`config.mk`:
```
export PLATFORM = asap7
export DESIGN_NAME = alu_arbiter
export DESIGN_NICKNAME = d
export VERILOG_FILES = /design/src/rtl/alu_arb_pkg.sv /design/src/rtl/alu_arbiter_alu.sv /design/src/rtl/alu_arbiter.sv
export SDC_FILE = /design/constraint.sdc
export NUM_CORES = 1
export LEC_CHECK = 0
export ABC_AREA = 1
export CORE_UTILIZATION = 65
export CORNER = WC
export DETAILED_ROUTE_END_ITERATION = 16
export DONT_BUFFER_PORTS = 1
export PLACE_DENSITY_LB_ADDON = 0.25
export SLEW_MARGIN = 25
export SYNTH_ARGS = -nofsm -noshare
export SYNTH_HDL_FRONTEND = slang
export SYNTH_SLANG_ARGS = --single-unit
```
`constraint.sdc`:
```
# times in ps, capacitances in fF
create_clock -name clk -period 821 [get_ports clk]
set_input_delay 164.2 -clock clk [delete_from_list [all_inputs] [get_ports clk]]
set_output_delay 164.2 -clock clk [all_outputs]
set_load 2 [all_outputs]
```
`src/rtl/alu_arb_pkg.sv`:
```
// Shared definitions for the two-port ALU arbiter: function codes, sequencer
// states and requester ids.
package alu_arb_pkg;

    localparam logic [2:0] ALU_ADD = 3'd0;
    localparam logic [2:0] ALU_SUB = 3'd1;
    localparam logic [2:0] ALU_AND = 3'd2;
    localparam logic [2:0] ALU_OR  = 3'd3;
    localparam logic [2:0] ALU_NOR = 3'd4;
    localparam logic [2:0] ALU_XOR = 3'd5;
    localparam logic [2:0] ALU_SLT = 3'd6;
    localparam logic [2:0] ALU_NE  = 3'd7;

    typedef enum logic [1:0] {
        IDLE = 2'd0,
        EXEC = 2'd1,
        RESP = 2'd2
    } arb_state_t;

    localparam logic PORT0 = 1'b0;
    localparam logic PORT1 = 1'b1;

endpackage

```
`src/rtl/alu_arbiter_alu.sv`:
```
// Purely combinational ALU shared by both arbiter ports; zero_flag reports an
// all-zero result.
module ALU
    import alu_arb_pkg::*;
#(
    parameter int size = 32
) (
    input  logic [2:0]      func,
    input  logic [size-1:0] a,
    input  logic [size-1:0] b,
    output logic [size-1:0] out,
    output logic            zero_flag
);

    // Add/sub wrap; slt is an unsigned compare; ne returns 1 for a != b.
    always_comb begin
        out = '0;
        case (func)
            ALU_ADD: out = a + b;
            ALU_SUB: out = a - b;
            ALU_AND: out = a & b;
            ALU_OR:  out = a | b;
            ALU_NOR: out = ~(a | b);
            ALU_XOR: out = a ^ b;
            ALU_SLT: out = {{(size-1){1'b0}}, (a < b)};
            ALU_NE:  out = {{(size-1){1'b0}}, (a != b)};
            default: out = '0;
        endcase
    end

    assign zero_flag = (out == '0);

endmodule

```
`src/rtl/alu_arbiter.sv`:
```
// Round-robin arbiter sharing one ALU between two valid/ready requesters,
// sequenced IDLE -> EXEC -> RESP with a held result until the owner accepts it.
module alu_arbiter
    import alu_arb_pkg::*;
#(
    parameter int SIZE = 32
) (
    input  logic            clk,
    input  logic            rst_n,
    input  logic            p0_req_valid,
    output logic            p0_req_ready,
    input  logic [2:0]      p0_func,
    input  logic [SIZE-1:0] p0_a,
    input  logic [SIZE-1:0] p0_b,
    output logic            p0_resp_valid,
    input  logic            p0_resp_ready,
    output logic [SIZE-1:0] p0_result,
    output logic            p0_zero,
    input  logic            p1_req_valid,
    output logic            p1_req_ready,
    input  logic [2:0]      p1_func,
    input  logic [SIZE-1:0] p1_a,
    input  logic [SIZE-1:0] p1_b,
    output logic            p1_resp_valid,
    input  logic            p1_resp_ready,
    output logic [SIZE-1:0] p1_result,
    output logic            p1_zero,
    output logic            busy
);

    arb_state_t      state_q, state_d;
    logic            prio_q, prio_d;
    logic            owner_q, owner_d;
    logic [2:0]      func_q, func_d;
    logic [SIZE-1:0] a_q, a_d;
    logic [SIZE-1:0] b_q, b_d;
    logic [SIZE-1:0] result_q, result_d;
    logic            zero_q, zero_d;

    logic            grant_any;
    logic            grant_port;
    logic            owner_resp_ready;
    logic [SIZE-1:0] alu_out;
    logic            alu_zero;

    ALU #(.size(SIZE)) u_alu (
        .func      (func_q),
        .a         (a_q),
        .b         (b_q),
        .out       (alu_out),
        .zero_flag (alu_zero)
    );

    // The prio port wins only under contention; a lone requester always wins.
    always_comb begin
        grant_any  = p0_req_valid | p1_req_valid;
        grant_port = PORT0;
        if (p0_req_valid && p1_req_valid) begin
            grant_port = prio_q;
        end else if (p1_req_valid) begin
            grant_port = PORT1;
        end
        owner_resp_ready = (owner_q == PORT1) ? p1_resp_ready : p0_resp_ready;
    end

    always_comb begin
        state_d  = state_q;
        prio_d   = prio_q;
        owner_d  = owner_q;
        func_d   = func_q;
        a_d      = a_q;
        b_d      = b_q;
        result_d = result_q;
        zero_d   = zero_q;
        case (state_q)
            IDLE: begin
                if (grant_any) begin
                    owner_d = grant_port;
                    func_d  = (grant_port == PORT1) ? p1_func : p0_func;
                    a_d     = (grant_port == PORT1) ? p1_a : p0_a;
                    b_d     = (grant_port == PORT1) ? p1_b : p0_b;
                    state_d = EXEC;
                end
            end
            EXEC: begin
                result_d = alu_out;
                zero_d   = alu_zero;
                state_d  = RESP;
            end
            RESP: begin
                if (owner_resp_ready) begin
                    prio_d  = ~owner_q;
                    state_d = IDLE;
                end
            end
            default: state_d = IDLE;
        endcase
    end

    always_ff @(posedge clk or negedge rst_n) begin
        if (!rst_n) begin
            state_q  <= IDLE;
            prio_q   <= PORT0;
            owner_q  <= PORT0;
            func_q   <= '0;
            a_q      <= '0;
            b_q      <= '0;
            result_q <= '0;
            zero_q   <= 1'b0;
        end else begin
            state_q  <= state_d;
            prio_q   <= prio_d;
            owner_q  <= owner_d;
            func_q   <= func_d;
            a_q      <= a_d;
            b_q      <= b_d;
            result_q <= result_d;
            zero_q   <= zero_d;
        end
    end

    // Ready is gated by rst_n so a requester cannot see a grant while reset is held.
    assign p0_req_ready  = rst_n && (state_q == IDLE) && grant_any && (grant_port == PORT0);
    assign p1_req_ready  = rst_n && (state_q == IDLE) && grant_any && (grant_port == PORT1);
    assign p0_resp_valid = (state_q == RESP) && (owner_q == PORT0);
    assign p1_resp_valid = (state_q == RESP) && (owner_q == PORT1);
    assign busy          = (state_q != IDLE);
    assign p0_result     = result_q;
    assign p1_result     = result_q;
    assign p0_zero       = zero_q;
    assign p1_zero       = zero_q;

endmodule
```
==> results of run 1 <==
==> state kept, by name (all words and copies together), names as in the netlist <==
signal / flops
prio_q: 1
owner_q: 1
b_q: 32
state_q: 2
a_q: 32
func_q: 3
p0_result: 32
p0_zero: 1
==> how the worst max path moves through the flow <==
stage          cells past startpoint  startpoint            to
4_1_cts                            4  state_q[1]  p0_req_ready
6_report                           4  state_q[1]  p0_req_ready
3_3_place_gp                      12   func_q[0]       p0_zero
3_5_place_dp                      17      b_q[1]       p0_zero
2_1_floorplan                     17      a_q[0]       p0_zero
5_1_grt                            4  state_q[1]  p0_req_ready
==> cells in the final DEF, fill, tap and decap left out, types with 2 or more instances in the layout <==
master	instances
AOI22x1	6
OA21x2	101
XNOR2x2	25
AO221x1	4
AO21x2	2
OR2x2	3
AO32x1	2
INVx1	225
AOI221x1	14
DFFASRHQNx1	104
AND2x2	64
MAJx2	8
AND2x4	2
OR3x1	15
BUFx3	4
BUFx10	3
BUFx4	9
NAND2x2	17
INVx2	11
AND3x1	19
NOR3x1	3
BUFx5	3
NOR2x1	226
AND4x1	2
INVx3	3
BUFx6f	3
TIEHIx1	104
OAI22x1	2
INVx5	3
XOR2x2	36
NOR2x2	11
AOI21x1	149
NAND3x1	17
BUFx12f	2
NAND2x1	195
OAI21x1	139
AO21x1	208
BUFx2	7
OR4x1	2
AOI211x1	3
==> metal layers <==
metal  part of all wire (%)  wire (µm)
M2                       32       1460
M3                       49       2240
M6                        0          0
M7                        0          0
M5                      4.4        200
M4                       15        685
==> metrics by stage <==
step,instance area (µm²),cells,worst slack (ps),hold slack [ps]
floorplan,197,1843,212,79.0
global placement,193,1867,156,83.3
detailed placement,193,1869,147,83.6
CTS,195,1885,125,19.5
global route,196,1889,101,13.1
finish,196,1889,123,21.9
==> cell families (layout without fill, tap and decap cells) <==
| kind of cell | after synthesis | count (layout) |
|---|---|---|
| AND/OR/NAND/NOR | 576 | 576 |
| buffers and inverters | 356 | 276 |
| other | 1 | 104 |
| adder cells (fa/ha/maj) | 9 | 9 |
| flip-flops | 104 | 104 |
| XOR/XNOR | 62 | 62 |
| AO/OA/AOI/OAI | 632 | 632 |
==> final cells by class <==
cell class / count / area, µm²
Inverter: 239 / 10.7
Clock inverter: 5 / 0.977
Clock buffer: 11 / 1.30
Tap cell: 126 / 3.67
Tie cell: 104 / 4.55
Sequential cell: 104 / 39.4
Multi-Input combinational cell: 1279 / 133
Fill cell: 1661 / 96.1
Timing Repair Buffer: 21 / 2.58
==> metrics list, run 1 <==
- 1st-pass router iterations: 4
- Routed length per placed instance: between 2 and 2.5 µm
* Residual antenna-violating net count after detailed routing: 0
* Clock root buffer master: BUFx4
- Post-DR vias/cell: between 7 and 8
- Arrival time reported for the critical path endpoint: approximately 530 ps
- Initial cell density of the core: around 66%
* Capturing element type of the critical path: primary output
- The final layout contains routed wiring with a total length of approximately 4600 µm.
* Fraction of layout instances using a drive strength above 1: ~18%
* Nets@finish: roughly 1900
- DIE HEIGHT: between 15 and 20 µm
* M4 usage: approximately 5%
- Largest cells by area after synthesis: DFFASRHQNx1, NOR2x1, AO21x1
- TritonCTS built the clock tree.
* Cell Area, Synth: 193 µm²
* Post-CTS Setup Inserts: 0
- Pin count of the biggest net entering global routing: 107
- Measured in cells, the most critical reg-to-reg path has a length of 17.
- The tightest min-delay check is of the input port to async pin type.
- Post-synthesis cell type with the largest combined area: DFFASRHQNx1
- The number of buffers and inverters on the critical path is 1.
- Global route overflow: 0
* Most used flip-flop cell after synthesis: DFFASRHQNx1
* Critical path data required time: 657 ps
- In this run, the number of DRC markers left after iteration 0 of detailed routing was between 200 and 250.
* Clock sink count: between 100 and 150
* Weighted congestion reported at the end of routability-driven placement: ~0.67
* Final clock period utilization by the worst path: a little under nine tenths
- Overall routing resource usage: between 15 and 20%
- Relative to the synthesized area, the layout overhead comes to 1.66%.
- In this design, the stage delay of the slowest critical-path cell is ~130 ps.
- Count of input and output buffers: 0
- The number of antenna diodes in the final layout is 0.
- Area fraction in compound gates after synthesis: a little over a third
* HPWL reported at the end of detailed placement: around 3800 µm
- The worst register-to-register path ends at p0_zero.
- Actual slew at the worst max-slew pin: ~210 ps
- Clock latency at the later pin of the worst-skew pair: between 100 and 150 ps
* Crit path launch type: flip-flop
- After floorplanning, the core was sized to cover between 200 and 300 µm².
* Leading cell types by count after synthesis: INVx1, NOR2x1, AO21x1
- Area of the die: ~370 µm²
- By instance count, the leading cell after synthesis is INVx1.
- F_max: about 1400 MHz
- Summing over every cut layer, the via total after detailed routing is approximately 15000.
- Of all flip-flops after synthesis, the portion carrying an async set or reset was 100%.
* Setup_tns: 0 ps
* Buffer depth of the longest clock path: 2
- Simple-gate portion of the synthesized area: ~28%
- For this run, the number of Yosys warnings is 1.
- Minimum clock period: ~700 ps
- Final clock skew: 9.69 ps
- Number of buffers inserted during clock tree synthesis: 9
- Global routing used ~33% of the available M2 tracks.
- roughly 210 I/O pins were placed.
- Most utilized layer in the global route result: M2
* Max-slew violations: 0
- Among all stages on the critical path, the largest delay is contributed by DFFASRHQNx1.
* Outcome: finished, final reports clean
* DRC: 0
* Area share of fa/ha/maj cells after synthesis: less than 1%
- RSZ-0062 raised after global routing: false
- The via count of the first global-routing pass was between 10000 and 15000.
- Of all nets on the critical path, the largest fanout is 27.
* Final setup violating endpoints: 0
* Part of the Yosys area used for sequential elements: around 20%
* Number of maximum-capacitance violations: 0
- For this run, global-route usage on M3 was measured as 30.8%.
* Chip Width: between 15 and 20 µm
- Global-route wire length before repair: 6950 µm
- Number of distinct library cells after synthesis: 40
- The synthesized netlist devotes between 5 and 6% of its cell area to XOR and XNOR gates.
* Average cell area after synthesis: ~0.11 µm²
* Cells traversed along the worst timing path: NAND2x1 > AO21x2 > INVx3 > AND3x1
* Combinational family with the most area after synthesis: compound AO/OA/AOI/OAI gates
- The worst pin sits at a relative slew slack of 34.6%.
* Share of Yosys cell area claimed by the top area cell type: between 20 and 25%
- Number of buffers inserted for hold repair after clock tree synthesis: 0
- Synthesis produced a netlist whose cell count is between 1500 and 2000.
- Share of the core filled with cells in the final layout: between 60% and 70%
* Post-cts resize count: 0
* Reg2Reg Setup Slack: between 100 and 150 ps
- Top delay family on crit path: flip-flops
- Post-synthesis register bit count: around 100
- Total number of H-tree levels: 3
- The startpoint identified for the worst register-to-register timing path is b_q[1].
- In this run the core area contains 63 standard-cell rows.
- The worst setup path is of the flip-flop to primary output kind.
- Clock Pin Slew Worst Setup and Hold Paths: ~52 ps
* Hold Fails Final Rpt: 0
Power of run 1 is not shown: default switching activity piles up to over one toggle a cycle in this logic, so the estimate is an artifact.
==> run 2, diff against run 1 <==
--- a/constraint.sdc
+++ b/constraint.sdc
@@ -4,2 +4,2 @@
 set_output_delay 164.2 -clock clk [all_outputs]
-set_load 2 [all_outputs]
+set_load 5 [all_outputs]
==> metrics list, run 2 (same netlist as run 1, synthesis figures left out) <==
- Leaving out fill and tap cells, the most frequent cell in the layout is NOR2x1.
- Length in cells of the worst reg-to-reg path: 17
- Pin count of the biggest net entering global routing: approximately 110
- Clock Pin Slew Worst Setup and Hold Paths: ~55 ps
* Aggregate routed wire length: roughly 4600 µm
- Including well taps, the total number of placed cells is 1869.
- In this run the tool buffered the top-level ports with 0 buffer cells.
- Buffers inserted during clock tree synthesis total 9.
- Post-layout instance count excluding filler cells: 1887
- Crit path launch type: flip-flop
- Across the run, the number of max-cap violations was 0.
- After detailed routing, the number of remaining DRC violations is 0.
* HPWL reported at the end of detailed placement: around 3800 µm
- STA puts the critical path data required time at ~660 ps.
* Arrival time reported for the critical path endpoint: 588 ps
- The first global-routing pass estimated approximately 7000 µm of wire.
- Actual slew at the worst max-slew pin: 211 ps
* Nets@finish: approximately 1900
- Relative slew slack: about 34%
* Most used cells in the layout excluding fill and tap cells: NOR2x1, INVx1, AO21x1
* Post-DR vias/cell: ~7.9
* Storage cell area: just under 40 µm²
- Global route overflow: 0
- CTS placed an instance of BUFx4 at the clock tree root.
- The max-slew violation total from the final report was 0.
- For the final routed database, the setup TNS stands at 0 ps.
- In this run the core area contains 63 standard-cell rows.
* Post-cts resize count: 0
* DIE HEIGHT: slightly below 20 µm
- Counting along the longest clock path gives a buffer depth of 2.
- Setup repair after global routing left no endpoint under its margin.
* Chip Width: just under 20 µm
- The total area inside the core boundary comes to ~290 µm².
* Worst hold-check path type: input port to async pin
- Antenna Diode Count: 0
- In this run the remaining antenna-violating nets after routing total 0.
- For this design, the sink count on the clock tree is about 100.
- After the first detailed-routing iteration, the DRC count stood at between 200 and 250.
- Weighted congestion reported at the end of routability-driven placement: around 0.67
- Post-CTS Setup Inserts: 0
- Final clock skew: 10.8 ps
- Final setup violating endpoints: 0
* Hold Fails Final Rpt: 0
* Minimum clock period: approximately 750 ps
* Setup CP Type: flip-flop to primary output
* F_max: roughly 1300 MHz
- CTS tree: built
- The via count of the first global-routing pass was 13600.
- Outcome: finished, final reports clean
* Final clock period utilization by the worst path: between 90% and 100%
* Number of top-level design ports: 211
* Capturing element type of the critical path: primary output
- The floorplan step defined a die boundary enclosing between 300 and 400 µm².
- Total number of H-tree levels: 3
* Multi-input gate area: approximately 130 µm²
* Relative area change from synthesis to final layout: 1.42%
- Number of buffers inserted for hold repair after clock tree synthesis: 0
- In this run the worst path has a maximum fanout of 29.
- The routed layout has approximately 15000 vias.
* Fraction of layout instances using a drive strength above 1: a little under a fifth
* 1st-pass router iterations: 4
- After detailed routing, the average wire length per cell comes to 2.42 µm.
- Global routing used 15.1% of the available tracks across all layers.
- Initial cell density of the core: approximately 66%
- The clock reaches the later pin of the worst-skew pair after ~110 ps.
* Layout fillers: approximately 1600
run 2: cell count changes in the layout (fill, tap and decap cells not counted):
cell          delta
CKINVDCx5p33     -1
INVx8            +2
BUFx3            +1
BUFx10           -3
BUFx8            -1
BUFx2            -1
CKINVDCx6p67     +1
run 2: routing by layer:
metal	track usage (%)	wire length, µm	vias to the layer above
M2	33.7	1470	7923
M1	-	-	5546
M7	0	0	-
M6	0	5	0
M5	3.39	157	6
M4	4.85	664	184
M3	31.7	2270	1172
run 2: path summary, 6_finish.rpt:
path,startpoint,to,slack [ps]
setup reg to reg,b_q[1],p0_zero,121
hold / removal,rst_n,a_q[2],16
max in group asynchronous,rst_n,p0_result[14],752
setup / recovery,state_q[1],p0_req_ready,69
hold reg to reg,p0_result[4],p0_result[4],82
min in group clk,p0_resp_ready,prio_q,53
run 2: layout make-up:
class / instances / area share, %
Clock buffer: 9 / 0.470
Clock inverter: 7 / 0.664
Inverter: 239 / 5.47
Multi-Input combinational cell: 1279 / 67.9
Sequential cell: 104 / 20.2
Tap cell: 126 / 1.88
Tie cell: 104 / 2.33
Timing Repair Buffer: 19 / 1.12
run 2: worst max-delay path: stages (launching register included):
cell,delay (ps)
DFFASRHQNx1,129
NAND2x1,80
AO21x2,110
INVx3,86
AND3x1,67
run 2: per-stage QoR:
| step | util [%] | instance area (µm²) | worst slack (ps) | hold slack (ps) |
|---|---|---|---|---|
| after global routing | 66.9 | 196 | 42.1 | 6.77 |
| after floorplan | - | 197 | 212 | 79.0 |
| after CTS | 66.8 | 195 | 67.2 | 14.7 |
| after global placement | 65.9 | 193 | 156 | 83.3 |
| after detailed placement | 66.0 | 193 | 142 | 83.2 |
| final | 66.9 | 196 | 69.2 | 16.4 |
Power of run 2 is left out for the same reason.
==> run 3, diff against run 2 <==
Settings changed: CORE_UTILIZATION 65 to 59, SKIP_CTS_REPAIR_TIMING set to 1.
Clock period 821 ps to 690 ps, I/O delays scaled along.
==> metrics list, run 3 (same netlist as run 1, synthesis figures left out) <==
- Count of vias placed by the detailed router: ~15000
* Overall routing resource usage: ~14%
* Setup CP Type: flip-flop to flip-flop
* R2r startpoint: func_q[0]
- Most common library cell in the layout ignoring fill and taps: NOR2x1
- The count of buffers added on input and output ports is 0.
* Pin count of the biggest net entering global routing: 107
* Number of top-level design ports: 211
- HPWL reported at the end of detailed placement: roughly 3900 µm
* Relative slew slack: 27.5%
- For this run, the post-layout net count is between 1500 and 2000.
- Arrival time reported for the critical path endpoint: around 760 ps
- Maximum fanout along the worst path: 12
* Final setup violating endpoints: 0
- Routed length per placed instance: 2.45 µm
- For the worst flop-to-flop path, the logic depth is 11.
- The post-route netlist has roughly a fifth of its cells at a drive strength greater than 1.
- Max-slew violations: 0
- Actual slew at the worst max-slew pin: approximately 230 ps
- Number of buffers inserted during clock tree synthesis: 9
- Traced cell by cell, the critical path runs through INVx1 > AND3x1 > BUFx2 > AOI221x1 > OA21x2 > NAND2x1 > NOR2x1 > NAND2x1 > NOR2x1 > NAND2x1 > OAI21x1.
- After routing, the total negative slack on setup checks comes to 0 ps.
- Initial cell density of the core: between 50% and 60%
- Area of the die: approximately 400 µm²
- Total number of H-tree levels: 3
- Post-DR vias/cell: around 7.8
- Outcome: finished, final reports clean
- 0 antenna diodes ended up in the layout.
- In the layout the commonest cells are NOR2x1, INVx1, AO21x1.
* Buffers & Inverters on Critical Path: 2
* DR iter-0 viols: a little over 300
- The count of nets left with antenna violations once routing finished came out at 0.
* Placed insts: between 1500 and 2000
* Worst hold-check path type: input port to flip-flop
* Relative area change from synthesis to final layout: 2.75%
- Top delay family on crit path: simple AND/OR/NAND/NOR gates
* Via count of the first global-routing pass: around 14000
* DIE HEIGHT: roughly 20 µm
* Chip Width: ~20 µm
- Buffer depth of the longest clock path: 2
- Clock latency at the later pin of the worst-skew pair: around 110 ps
- Clock sink count: 104
* Reg2Reg Setup Slack: 30 ps
* Most frequent cell on the critical path: NAND2x1
- Count of standard-cell rows: 66
* Layout fillers: between 1500 and 2000
* Clock Pin Slew Worst Setup and Hold Paths: ~60 ps
- The multi-input combinational cells in the finished layout cover a total of between 100 and 150 µm².
* Critical path data required time: a little under 800 ps
- The congestion estimate from routability-driven global placement came to roughly 0.7.
- Static timing analysis puts the maximum clock frequency at between 1500 and 2000 MHz.
- Hold path depth: 1
* Hold Startpoint: p0_resp_ready
- On the critical path, the stage with the largest delay is an instance of AND3x1.
- Post-layout instance count excluding filler cells: a little under 2000
- DRC: 0
- End point of the worst hold path: prio_q
- Before antenna repair, the detailed router went through 6 iterations.
* Number of maximum-capacitance violations: 0
- The number of endpoints with negative hold slack in the final report is 0.
- The clock arrives with ~12 ps of skew.
* Storage cell area: just under 40 µm²
- STA classifies the critical path endpoint as a flip-flop.
- Final clock period utilization by the worst path: 95.7%
* CTS tree: built
* Area of the core: about 320 µm²
- Setup repair after global routing left no endpoint under its margin.
- The worst register-to-register path ends at p0_zero.
- Minimum clock period: around 660 ps
* Global-route wire length before repair: between 7000 and 8000 µm
- Max stage delay on crit path: 130 ps
- The tree is rooted in a BUFx4.
* Crit path launch type: flip-flop
- Global route overflow: 0
- After detailed routing, the total wire length is 4720 µm.
run 3: worst max path at each step:
stage                          to  cells past startpoint  startpoint  slack (ps)
after CTS                 p0_zero                     15      b_q[2]          31
final                     p0_zero                     11   func_q[0]          30
after global placement    p0_zero                     15      b_q[2]          53
after global routing      p0_zero                     15      a_q[2]          11
after floorplan           p0_zero                     17      a_q[0]          81
after detailed placement  p0_zero                     15      b_q[2]          44
run 3: metrics by stage:
step	setup WS [ps]	util [%]	hold slack, ps	cell area (µm²)
2_1_floorplan	80.9	-	79.0	197
3_3_place_gp	52.9	60.7	83.2	195
3_5_place_dp	44.2	60.7	84.1	195
4_1_cts	30.6	61.5	-13.3	198
5_1_grt	10.5	61.6	13.7	198
6_report	29.6	61.6	21.9	198
run 3: metal layers:
metal | vias to the layer above | global-route usage (%) | wire (µm) | share of wire (%)
M7 | - | 0 | 0 | 0
M6 | 0 | 0 | 2 | 0.042
M5 | 4 | 4.13 | 198 | 4.2
M4 | 189 | 3.47 | 625 | 13
M3 | 1215 | 28.8 | 2310 | 49
M2 | 8089 | 31.6 | 1590 | 34
M1 | 5609 | - | - | -
run 3: layout make-up:
class	count	area share, %
multi-input combinational	1279	67.0
sequential	104	19.9
inverter	239	5.40
tie	104	2.30
timing repair buffer	51	2.13
tap	132	1.94
clock inverter	7	0.832
clock buffer	9	0.464
Power of run 3 is left out for the same reason.
